==> src/rtl/add_sub_pkg.sv <==
// Shared types and helpers for the add/sub magnitude comparator pipeline.
// A compare node is an {lt, eq} pair; nodes merge pairwise from MSB-side (hi) to LSB-side (lo).
package add_sub_pkg;

  localparam int CMP_NIB_W = 4;

  typedef enum logic [1:0] {
    CMP_UNSIGNED = 2'b00,
    CMP_SIGNED   = 2'b01,
    CMP_SIGNMAG  = 2'b10
  } cmp_mode_e;

  typedef struct packed {
    logic lt;
    logic eq;
  } cmp_node_t;

  // Neutral element for a missing high node: "equal", so the low node decides.
  localparam cmp_node_t CMP_PAD = '{lt: 1'b0, eq: 1'b1};

  function automatic cmp_node_t cmp_merge(input cmp_node_t hi, input cmp_node_t lo);
    cmp_node_t m;
    m.lt = hi.lt | (hi.eq & lo.lt);
    m.eq = hi.eq & lo.eq;
    return m;
  endfunction

  // Node count after lvl halvings of num_nib leaves (rounded up).
  function automatic int cmp_nodes_at(input int num_nib, input int lvl);
    return (num_nib + (1 << lvl) - 1) >> lvl;
  endfunction

endpackage

==> src/rtl/add_sub_comp_level.sv <==
// One combine level of the compare tree plus its pipeline register.
// Node 2k+1 is the high half of node 2k; an odd top node is merged with the neutral pad.
module add_sub_comp_level
  import add_sub_pkg::*;
#(
  parameter int N_IN   = 2,
  parameter int DATA_W = 8
) (
  input  logic                      i_clk,
  input  logic                      i_rst_n,
  input  logic                      i_en,
  input  logic                      i_valid,
  input  logic [N_IN-1:0]           i_lt,
  input  logic [N_IN-1:0]           i_eq,
  input  logic [DATA_W-1:0]         i_data,
  output logic                      o_valid,
  output logic [(N_IN+1)/2-1:0]     o_lt,
  output logic [(N_IN+1)/2-1:0]     o_eq,
  output logic [DATA_W-1:0]         o_data
);

  localparam int N_OUT = (N_IN + 1) / 2;

  logic [N_OUT-1:0]  lt_d, eq_d;
  logic [N_OUT-1:0]  lt_q, eq_q;
  logic              valid_q;
  logic [DATA_W-1:0] data_q;

  for (genvar k = 0; k < N_OUT; k++) begin : g_node
    cmp_node_t hi, lo, m;
    assign lo = {i_lt[2*k], i_eq[2*k]};
    if (2*k + 1 < N_IN) begin : g_pair
      assign hi = {i_lt[2*k+1], i_eq[2*k+1]};
    end else begin : g_pad
      assign hi = CMP_PAD;
    end
    assign m       = cmp_merge(hi, lo);
    assign lt_d[k] = m.lt;
    assign eq_d[k] = m.eq;
  end

  always_ff @(posedge i_clk or negedge i_rst_n) begin
    if (!i_rst_n) begin
      valid_q <= 1'b0;
      lt_q    <= '0;
      eq_q    <= '0;
      data_q  <= '0;
    end else if (i_en) begin
      valid_q <= i_valid;
      lt_q    <= lt_d;
      eq_q    <= eq_d;
      data_q  <= i_data;
    end
  end

  assign o_valid = valid_q;
  assign o_lt    = lt_q;
  assign o_eq    = eq_q;
  assign o_data  = data_q;

endmodule

==> src/rtl/add_sub_comp_pipe.sv <==
// Pipelined magnitude comparator: leaf nibble compares, then a registered log2 merge tree.
// Returns less/equal and the original operands reordered as max/min, with a sideband tag.
module add_sub_comp_pipe
  import add_sub_pkg::*;
#(
  parameter int WIDTH = 32,
  parameter int TAG_W = 4
) (
  input  logic             i_clk,
  input  logic             i_rst_n,
  input  logic             i_valid,
  output logic             o_ready,
  input  logic [WIDTH-1:0] i_data_a,
  input  logic [WIDTH-1:0] i_data_b,
  input  logic [1:0]       i_mode,
  input  logic [TAG_W-1:0] i_tag,
  output logic             o_valid,
  input  logic             i_ready,
  output logic             o_less,
  output logic             o_equal,
  output logic [WIDTH-1:0] o_max,
  output logic [WIDTH-1:0] o_min,
  output logic [TAG_W-1:0] o_tag
);

  localparam int NUM_NIB = WIDTH / CMP_NIB_W;
  localparam int DEPTH   = $clog2(NUM_NIB);
  localparam int DATA_W  = TAG_W + 2 * WIDTH;

  // Handshake: one global enable en = !o_valid | i_ready drives every stage
  // and o_ready. Input transfers on i_valid & o_ready, output on o_valid & i_ready;
  // with en low all stages (valid bits and data) hold, bubbles are not squeezed out.
  logic en;
  assign en      = !o_valid | i_ready;
  assign o_ready = en;

  // Operand pre-processing only feeds the compare; original operands ride the pipe.
  logic [WIDTH-1:0] a_pp, b_pp;
  always_comb begin
    a_pp = i_data_a;
    b_pp = i_data_b;
    case (cmp_mode_e'(i_mode))
      CMP_SIGNED: begin
        a_pp[WIDTH-1] = ~i_data_a[WIDTH-1];
        b_pp[WIDTH-1] = ~i_data_b[WIDTH-1];
      end
      CMP_SIGNMAG: begin
        a_pp[WIDTH-1] = 1'b0;
        b_pp[WIDTH-1] = 1'b0;
      end
      default: ;
    endcase
  end

  logic [NUM_NIB-1:0] leaf_lt_d, leaf_eq_d;
  for (genvar k = 0; k < NUM_NIB; k++) begin : g_leaf
    logic [CMP_NIB_W-1:0] na, nb;
    assign na           = a_pp[k*CMP_NIB_W +: CMP_NIB_W];
    assign nb           = b_pp[k*CMP_NIB_W +: CMP_NIB_W];
    assign leaf_lt_d[k] = (na < nb);
    assign leaf_eq_d[k] = (na == nb);
  end

  // Level 0 is the leaf register; levels 1..DEPTH each halve the node count.
  for (genvar j = 0; j <= DEPTH; j++) begin : g_lvl
    localparam int N = cmp_nodes_at(NUM_NIB, j);
    logic              v_q;
    logic [N-1:0]      lt_q, eq_q;
    logic [DATA_W-1:0] data_q;

    if (j == 0) begin : g_stage0
      always_ff @(posedge i_clk or negedge i_rst_n) begin
        if (!i_rst_n) begin
          v_q    <= 1'b0;
          lt_q   <= '0;
          eq_q   <= '0;
          data_q <= '0;
        end else if (en) begin
          v_q    <= i_valid;
          lt_q   <= leaf_lt_d;
          eq_q   <= leaf_eq_d;
          data_q <= {i_tag, i_data_a, i_data_b};
        end
      end
    end else begin : g_merge
      add_sub_comp_level #(
        .N_IN   (cmp_nodes_at(NUM_NIB, j - 1)),
        .DATA_W (DATA_W)
      ) u_level (
        .i_clk   (i_clk),
        .i_rst_n (i_rst_n),
        .i_en    (en),
        .i_valid (g_lvl[j-1].v_q),
        .i_lt    (g_lvl[j-1].lt_q),
        .i_eq    (g_lvl[j-1].eq_q),
        .i_data  (g_lvl[j-1].data_q),
        .o_valid (v_q),
        .o_lt    (lt_q),
        .o_eq    (eq_q),
        .o_data  (data_q)
      );
    end
  end

  logic [DATA_W-1:0] out_data;
  logic [WIDTH-1:0]  out_a, out_b;

  assign out_data = g_lvl[DEPTH].data_q;
  assign out_a    = out_data[2*WIDTH-1 -: WIDTH];
  assign out_b    = out_data[WIDTH-1:0];

  assign o_valid  = g_lvl[DEPTH].v_q;
  assign o_less   = g_lvl[DEPTH].lt_q[0];
  assign o_equal  = g_lvl[DEPTH].eq_q[0];
  assign o_tag    = out_data[DATA_W-1 -: TAG_W];
  // Equal operands fall into the "not less" arm: max = A, min = B.
  assign o_max    = o_less ? out_b : out_a;
  assign o_min    = o_less ? out_a : out_b;

endmodule

==> config.mk <==
export PLATFORM = asap7
export DESIGN_NAME = add_sub_comp_pipe
export DESIGN_NICKNAME = d
export VERILOG_FILES = /design/src/rtl/add_sub_pkg.sv /design/src/rtl/add_sub_comp_level.sv /design/src/rtl/add_sub_comp_pipe.sv
export SDC_FILE = /design/constraint.sdc
export NUM_CORES = 1
export LEC_CHECK = 0
export ABC_AREA = 1
export BUFFER_PORTS_ARGS = -buffer_cell BUFx2_ASAP7_75t_R
export CORE_ASPECT_RATIO = 1.2
export CORE_MARGIN = 1.2
export CORE_UTILIZATION = 40
export CORNER = TC
export CTS_BUF_LIST = BUFx16f_ASAP7_75t_R
export DETAILED_ROUTE_END_ITERATION = 8
export PLACE_DENSITY = 0.63
export RECOVER_POWER = 25
export SLEW_MARGIN = 20
export SYNTH_ARGS = -nofsm -noshare
export SYNTH_HDL_FRONTEND = slang
export SYNTH_SLANG_ARGS = --single-unit
==> constraint.sdc <==
# times in ps, capacitances in fF
create_clock -name i_clk -period 420 [get_ports i_clk]
set_input_delay 63 -clock i_clk [delete_from_list [all_inputs] [get_ports i_clk]]
set_output_delay 63 -clock i_clk [all_outputs]
set_load 1 [all_outputs]
==> run metrics, run 1 <==
CP endpoint kind async pin; routed length on M2 1740 um; Layout area overhead 15.1%; wire per inst 1.95 um; Synth Area per Inst 0.153 um^2; Via-to-Cell Ratio 6.61; Yosys top cell by area DFFASRHQNx1; Seq/Total Area, Yosys 55.1%; gp weighted congestion 0.533; Seq cells post-synth 306; fin crit share 91.8%; M3 Use GR around 12%; worst slew pin tran 352 ps; Worst Path Max Fanout 75; fmax between 2000 and 3000 MHz; R2R Path Start g_lvl[3].g_merge.u_level.o_valid; post_cts resized 0; root buf cell BUFx16f; pin count of the biggest net entering global routing about 150; flip-flop and latch area 116 um^2; Clock Skews around 7.4 ps; GRT busiest layer M2; power density cells 14700 nW/um^2; DR pass1 iterations 3; Hold EP g_lvl[0].data_q[4]; area share of the largest cell type after synthesis 55.1%; M2 usage roughly 20%; internal reg-to-reg setup slack 45 ps; Gate Count Post-Synth 1373; Slew headroom -9.95%; first-pass GRT wire length 6180 um; largest cells by area after synthesis DFFASRHQNx1 55%, AO21x1 15%, NOR2x1 9.6%; CP max stage delay 138 ps; FP Rows 92; Top Ports 146; DR WL M3 1610 um; Inserted Diodes 0; M4 wire length 335 um; number of buffers added for setup after CTS 0; vias in the first global route 11637; clk buf depth 3; WHS Path Cells 2; Layout Cells excl Fill around 2000; hold path start i_data_b[4]; Netlist cell types 24; die width 23.3 um; failing checks slew limit; die height roughly 28 um; GRT Util Overall 7.20%; M4 usage between 1.5 and 2%; H-tree depth 1; fillers between 2000 and 3000; RSZ-0062 raised after global routing false; Max-Cap Viols 0; R2R depth 5; CP max-delay cell BUFx2; CORE AREA 518 um^2; mapped cell area 210 um^2; crit path DAT 474 ps; clock sink count 306; CTS tree done; Max rail drop VDD between 4 and 5 mV; Final Setup Violations 0; antenna viol nets, final 0; Final TNS setup 0 ps; crit path kind primary input to async pin; Hold Violations, Final 0; Total Wirelength 3830 um; r2r endpoint g_lvl[0].data_q[39]; Clk pin slew, worst setup/hold paths 19 ps; CP startpoint kind primary input; via count 13023; Cells after DPL 1936; area taken by multi-input logic gates approximately 81 um^2; Die ar. 642 um^2; total CTS buffers 17; commonest non-fill, non-tap cell in the layout AO21x1; Worst-Skew Late Latency 73 ps; WP data required 508 ps; Pins Over Slew Limit 76; Tmin final ~390 ps; DRT iter0 DRCs approximately 340; Hold WC Path Type primary input to register; port bufs roughly 150; Ys Warns 1; drt drc 0; most frequent cells in the layout 369 x AO21x1, 306 x DFFASRHQNx1, 306 x TIEHIx1, 230 x NOR2x1, 156 x OAI21x1; GR Overflow Total 0; layout net count 1850; share of cells above drive strength 1 14.4%; status finished, violations left; leakage dissipation 142 nW; Initial Util 40.6%; most used cell, CP BUFx2; cells along the critical path BUFx2 -> BUFx2 -> BUFx2 -> BUFx2 -> BUFx24 -> BUFx6f; DP Wirelength 2790 um
==> synthesized netlist by cell type <==
cell type,number
OR2x2,3
NAND2x1,26
TIEHIx1,1
NOR2x2,1
MAJx2,7
AOI21x1,3
AND2x2,8
AO21x1,369
INVx1,115
BUFx2,73
DFFASRHQNx1,306
BUFx4f,1
XOR2x2,2
OR4x1,7
INVx3,1
NOR3x1,1
BUFx3,14
OR3x1,10
XNOR2x2,14
OAI22x1,1
OA21x2,14
OAI21x1,156
BUFx6f,10
NOR2x1,230
==> power by group <==
| group | switching, mW | total (mW) | internal (mW) |
|---|---|---|---|
| clock | 0.299 | 0.592 | 0.293 |
| sequential | 0.298 | 1.61 | 1.31 |
| combinational | 0.726 | 1.36 | 0.635 |
| total | 1.32 | 3.56 | 2.24 |
==> metrics by stage <==
step	power, mW	utilization (%)	setup WS (ps)	hold WS, ps	instance area, um^2
global route	3.72	46.8	22.6	3.32	242
finish	3.56	46.8	34.3	10.4	242
CTS	3.59	46.7	40.6	4.23	242
global placement	2.99	45.4	101	56.0	235
floorplan	2.72	-	184	41.8	224
detailed placement	3.01	45.4	92.3	56.7	235
==> metal layers <==
layer  up-vias  part of all wire, %
M1        4987                    -
M2        7396                   45
M3         550                   42
M4          90                  8.7
M5           0                  3.9
M6           0                    0
M7           -                    0
==> cell type report <==
class	instances	share of cell area [%]
clock buffer	17	2.25
clock inverter	11	0.470
inverter	116	2.18
multi-input combinational	852	33.5
sequential	306	47.9
tap	184	2.22
tie	306	5.53
timing repair buffer	177	5.95
==> critical path: cells and delay by family <==
family	cells	cell delay (ps)
buffers and inverters	6	330
==> state kept, by name (all words and copies together), names as in the netlist <==
| name | count |
|---|---|
| g_lvl.g_merge.u_level.o_data | 204 |
| g_lvl.data_q | 68 |
| g_lvl.eq_q | 8 |
| g_lvl.lt_q | 8 |
| g_lvl.g_merge.u_level.o_eq | 7 |
| g_lvl.g_merge.u_level.o_lt | 7 |
| g_lvl.g_merge.u_level.o_valid | 3 |
| g_lvl.v_q | 1 |
==> worst max path at each step <==
stage	end	slack, ps	startpoint	cells after the start
2_1_floorplan	o_max[10]	184	g_lvl[3].g_merge.u_level.o_lt	4
6_report	g_lvl[1].g_merge.u_level.o_data[64]	34	i_rst_n	6
5_1_grt	g_lvl[2].g_merge.u_level.o_data[62]	23	i_rst_n	6
3_3_place_gp	g_lvl[0].data_q[4]	101	i_ready	6
3_5_place_dp	g_lvl[0].data_q[39]	92	i_ready	6
4_1_cts	o_min[1]	41	g_lvl[3].g_merge.u_level.o_lt	4
==> cell families (layout without fill, tap and decap cells) <==
group | count (synthesis) | in the layout | share of synthesized area, %
XOR/XNOR | 16 | 16 | 1.22
other | 1 | 306 | 0.0208
adder cells (fa/ha/maj) | 7 | 7 | 0.437
AO/OA/AOI/OAI | 543 | 543 | 24.9
buffers and inverters | 214 | 321 | 6.29
AND/OR/NAND/NOR | 286 | 286 | 12.0
flip-flops | 306 | 306 | 55.1
==> timing repair <==
item	4_1_cts	5_1_grt
hold buffers	0	3
setup endpoints to repair	0	0
hold endpoints to repair	0	10
(Power assumes the default switching activity.)
==> run 2: changes to the inputs <==
--- a/config.mk
+++ b/config.mk
@@ -13,7 +13,6 @@
 export CORNER = TC
 export CTS_BUF_LIST = BUFx16f_ASAP7_75t_R
 export DETAILED_ROUTE_END_ITERATION = 8
-export PLACE_DENSITY = 0.63
 export RECOVER_POWER = 25
 export SLEW_MARGIN = 20
 export SYNTH_ARGS = -nofsm -noshare
==> run 2 against run 1 <==
The flow still finishes with violations (slew limit). Maximum frequency fell by 3.2%. Utilization down 0.068 points. Sequential power about the same. Flip-flop and latch count stayed put. Hold slack improved by 0.97 ps. Highest routed layer unchanged.
==> run metrics, run 2 (synthesis gave the netlist of run 1 again) <==
status finished, violations left; failing checks slew limit; Clock Skews 5.66 ps (-1.69 ps); vias in the first global route 11663 (+0.22%); Max-Cap Viols 0 (unchanged); root buf cell BUFx16f; Final Setup Violations 0 (unchanged); share of cells above drive strength 1 14.1% (-0.30 points); CORE AREA 518 um^2 (unchanged); commonest non-fill, non-tap cell in the layout AO21x1; port bufs 145 (unchanged); RSZ-0062 raised after global routing false; Final TNS setup 0 ps (unchanged); fin crit share 94.9% (+3.0 points); crit path DAT 446 ps (-28 ps); Total Wirelength 3880 um (+1.2%); first-pass GRT wire length 6270 um (+1.4%); die width 23.3 um (unchanged); GRT Util Overall 7.31% (+0.11 points); die height 27.5 um (unchanged); crit path kind register to register; CTS tree done; pin count of the biggest net entering global routing 164 (+12%); max reg flops 204 (unchanged); FP Rows 92 (unchanged); Layout area overhead 14.9%; DP Wirelength 2800 um (+0.43%); layout net count 1849 (-0.054%); pre-CTS setup slack 109 ps (+17.1 ps); Worst Path Max Fanout 118 (+57%); fmax 2510 MHz (-3.2%); clk buf depth 3 (unchanged); worst slew pin tran 411 ps (+58.8 ps); Worst-Skew Late Latency 70 ps (-2 ps); drt drc 0 (unchanged); gp weighted congestion 0.540 (+1.2%); WP data required 468 ps (-41 ps); total CTS buffers 17 (unchanged); CP endpoint kind register; Hold Violations, Final 0 (unchanged); antenna viol nets, final 0 (unchanged); Hold WC Path Type primary input to register; Pins Over Slew Limit 69 (-9.2%); Tmin final 398 ps (+12.8 ps); Initial Util 40.6% (unchanged); via count 12906 (-0.90%); Final WS setup 21.5 ps (-12.8 ps); Clk pin slew, worst setup/hold paths 18 ps (-2 ps); GR Overflow Total 0 (unchanged); minimum hold slack 11.4 ps (+0.970 ps); DR pass1 iterations 4 (+1); most frequent cells in the layout 369 x AO21x1, 306 x DFFASRHQNx1, 306 x TIEHIx1, 230 x NOR2x1, 156 x OAI21x1; Die ar. 642 um^2 (unchanged); clock sink count 306 (unchanged); Max rail drop VDD 6.92 mV (+39%); leakage dissipation 142 nW (about the same); Slew headroom -28.3% (-18 points); Inserted Diodes 0 (unchanged); DRT iter0 DRCs 374 (+9.0%); wire per inst 1.97 um (+1.5%); Top Ports 146 (unchanged); CP startpoint kind register; Via-to-Cell Ratio 6.57 (-0.65%); H-tree depth 1 (unchanged); power density cells 14700 nW/um^2 (+0.27%)
[run 2: cell count changes in the layout (fill, tap and decap cells not counted), moves of 2 or more]
cell    previous run  this run
BUFx2            154       151
BUFx3             10        12
INVx2              5         3
INVx4              2         0
BUFx6f            10         8
[run 2: area by class of cell]
cell class,count,area [um^2]
fillers,2730,276
flip-flops and latches,306,116
multi-input cells,852,81.1
repair buffers,176,14.7
tie cells,306,13.4
clock buffers,17,5.45
well taps,184,5.37
inverters,116,5.28
clock inverters,7,0.481
[run 2: path summary, 6_finish.rpt]
check                                               startpoint                             endpoint  slack (ps)  cells after the start
max                           g_lvl[3].g_merge.u_level.o_valid  g_lvl[3].g_merge.u_level.o_data[42]          22                      5
min                                                   i_tag[0]                  g_lvl[0].data_q[64]          11                      2
max reg2reg                   g_lvl[3].g_merge.u_level.o_valid  g_lvl[3].g_merge.u_level.o_data[42]          22                      5
min reg2reg                g_lvl[1].g_merge.u_level.o_data[55]  g_lvl[1].g_merge.u_level.o_data[55]          56                      1
max in group asynchronous                              i_rst_n  g_lvl[3].g_merge.u_level.o_data[43]          63                      4
min in group asynchronous                              i_rst_n                  g_lvl[0].data_q[64]          51                      2
[run 2: through the flow]
step	area, um^2	power, mW	util (%)	std cells
after global routing	242	3.73	46.7	1964
after CTS	241	3.59	46.6	1960
after global placement	235	3.00	45.5	1935
after floorplan	224	2.72	-	1678
final	242	3.57	46.7	1964
after detailed placement	235	3.02	45.5	1935
[run 2: layer usage]
layer | vias to the layer above | routed length [um] | track usage [%]
M4 | 90 | 324 | 1.87
M3 | 502 | 1590 | 12.0
M1 | 4981 | - | -
M7 | - | 0 | 0
M2 | 7333 | 1830 | 20.8
M6 | 0 | 0 | 0
M5 | 0 | 133 | 1.90
[run 2: report_power, final]
| group | internal [mW] | switching [mW] | total [mW] |
|---|---|---|---|
| clock | 0.286 | 0.284 | 0.570 |
| sequential | 1.31 | 0.294 | 1.60 |
| combinational | 0.654 | 0.737 | 1.39 |
[run 2: worst max-delay path, stage by stage, from the launching register on]
cell and delay (ps):
DFFASRHQNx1 71, NOR2x2 34, BUFx24 41, BUFx24 34, NOR2x1 40, AO21x1 25
[run 2: what timing repair did]
item | CTS | global route
endpoints found under the hold margin | 4 | 0
endpoints found under the setup margin | 0 | 3
resized for setup | 0 | 0
setup buffers | 0 | 2
hold buffers | 1 | 0
==> run 3: changes to the inputs <==
--- a/config.mk
+++ b/config.mk
@@ -9,7 +9,7 @@
 export BUFFER_PORTS_ARGS = -buffer_cell BUFx2_ASAP7_75t_R
 export CORE_ASPECT_RATIO = 1.2
 export CORE_MARGIN = 1.2
-export CORE_UTILIZATION = 40
+export CORE_UTILIZATION = 25
 export CORNER = TC
 export CTS_BUF_LIST = BUFx16f_ASAP7_75t_R
 export DETAILED_ROUTE_END_ITERATION = 8
==> run 3 against run 2 <==
The run still ends with slew limit unresolved. First-iteration DRC count shrank 17%. Count of clock-buffer cells in the layout unchanged. Total power decreased by 0.35%. Critical path depth fell by 2. Hold slack got worse by 0.19 ps. Largest power group unchanged. Sequential share of layout area is 0.46 points lower.
==> run metrics, run 3 (synthesis gave the netlist of run 1 again) <==
status finished, violations left; failing checks slew limit; layout net count 1839 (-0.54%); Final WS setup 47.0 ps (+25.5 ps); R2R depth 5 (unchanged); Total Wirelength 4010 um (+3.5%); CP endpoint kind primary output; crit path DAT 310 ps (-136 ps); CORE AREA 834 um^2 (+61%); WHS Path Cells 2 (unchanged); Top Ports 146 (unchanged); Tmin final 373 ps (-25.5 ps); Power Internal 2.23 mW (-0.96%); Pins Over Slew Limit 91 (+32%); Design Power 3.55 mW (-0.35%); Cells after DPL 2039 (+5.4%); DR WL M3 1760 um (+11%); die width 28.9 um (+24%); Via-to-Cell Ratio 6.17 (-6.1%); power density cells 14600 nW/um^2 (-1.3%); Clk pin slew, worst setup/hold paths 17 ps (about the same); kind of cell adding the most delay to the critical path buffers and inverters; drt drc 0 (unchanged); first-pass GRT wire length 6280 um (+0.21%); Switch Pwr 1.32 mW (+0.70%); Comb power frac 38.5% (-0.5 points); total CTS buffers 16 (-1); leakage dissipation 140 nW (-1.2%); GR Overflow Total 0 (unchanged); DR pass1 iterations 4 (unchanged); Inserted Diodes 0 (unchanged); Initial Util 25.2% (-15 points); cells along the critical path NOR2x2 -> INVx11 -> BUFx2; post_cts resized 0 (unchanged); DRT iter0 DRCs 312 (-17%); Clock Skews 7.01 ps (+1.35 ps); root buf cell BUFx16f; Final Cell Area 244 um^2 (+0.96%); M4 wire length 271 um (-16%); CTS tree done; fmax 2680 MHz (+6.8%); Hold Violations, Final 0 (unchanged); RSZ-0062 raised after global routing false; most frequent cells in the layout 369 x AO21x1, 306 x DFFASRHQNx1, 306 x TIEHIx1, 230 x NOR2x1, 156 x OAI21x1; antenna viol nets, final 0 (unchanged); vias in the first global route 11674 (+0.094%); Hold WC Path Type primary input to register; via count 12759 (-1.1%); GRT Util Overall 4.84% (-2.5 points); fillers 3720 (+36%); FP Rows 117 (+27%); fin crit share 88.8% (-6.1 points); CP startpoint kind register; fin util 29.3% (-17 points); gp weighted congestion 0.542 (+0.48%); H-tree depth 1 (unchanged); CP max stage delay 81 ps (+10 ps); WP depth 3 (-2); Slew headroom -35.9% (-7.6 points); pin count of the biggest net entering global routing 91 (-45%); Die ar. 987 um^2 (+54%); Worst Path Max Fanout 78 (-34%); crit path kind register to primary output; sw frac 37.3% (+0.39 points); Max-Cap Viols 0 (unchanged); routed length on M2 1750 um (-4.3%); minimum hold slack 11.2 ps (-0.187 ps); WP data required 357 ps (-111 ps); pre-CTS setup slack 92.1 ps (-17.2 ps); Sequential Power Share 44.9% (about the same); Layout Cells excl Fill 2068 (+5.3%); wire per inst 1.94 um (-1.7%); max reg flops 204 (unchanged); commonest non-fill, non-tap cell in the layout AO21x1; Worst-Skew Late Latency 72 ps (about the same); Buf+Inv Stages, Crit Path 2 (unchanged); Final Setup Violations 0 (unchanged); DP Wirelength 3050 um (+8.8%); Max rail drop VDD 4.78 mV (-31%); worst slew pin tran 435 ps (+24.2 ps); Final TNS setup 0 ps (unchanged); hold-fix buffers at CTS 1 (unchanged); share of cells above drive strength 1 13.8% (-0.30 points); clk buf depth 3 (unchanged); port bufs 145 (unchanged); Layout area overhead 16.0%; Placed Area 238 um^2 (+1.0%); die height 34.2 um (+24%); CP max-delay cell DFFASRHQNx1; clock sink count 306 (unchanged); clock power share 16.6% (+0.6 points); number of buffers added for setup after CTS 0 (unchanged)
run 3: cell types whose count changed in the layout (fill, tap and decap cells not counted), sizes merged:
| cell | previous run | this run |
|---|---|---|
| BUF | 193 | 184 |
| INV | 123 | 126 |
| CKINVDC | 0 | 1 |
run 3: power by group through the flow:
stage	combinational, mW	sequential [mW]	clock [mW]
final	1.37	1.60	0.589
after global routing	1.47	1.62	0.625
after CTS	1.40	1.60	0.601
after detailed placement	1.40	1.62	0
after global placement	1.38	1.61	0
after floorplan	1.15	1.57	0
run 3: path summary, 6_finish.rpt:
kind | endpoint | slack, ps | startpoint
worst max-delay path | o_ready | 47 | g_lvl[3].g_merge.u_level.o_valid
min in group asynchronous | g_lvl[3].g_merge.u_level.o_data[6] | 33 | i_rst_n
max in group asynchronous | g_lvl[2].g_merge.u_level.o_data[29] | 118 | i_rst_n
worst max register to register | g_lvl[0].data_q[11] | 67 | g_lvl[3].g_merge.u_level.o_valid
worst min-delay path | g_lvl[0].data_q[64] | 11 | i_tag[0]
worst min register to register | g_lvl[0].eq_q[0] | 55 | g_lvl[0].eq_q[0]
run 3: cell type report:
class / instances / area [um^2] / area share (%)
inverters: 116 / 5.28 / 2.16
repair buffers: 167 / 13.2 / 5.42
multi-input cells: 852 / 81.1 / 33.2
well taps: 293 / 8.54 / 3.50
flip-flops and latches: 306 / 116 / 47.5
clock inverters: 11 / 1.11 / 0.454
clock buffers: 17 / 5.45 / 2.23
tie cells: 306 / 13.4 / 5.48
run 3: layer usage:
metal	up-vias	track usage, %	share of wire [%]
M7	-	0	0
M6	0	0	0
M5	0	1.83	5.7
M4	111	1.20	6.8
M3	425	8.73	44
M2	7257	12.2	44
M1	4966	-	-
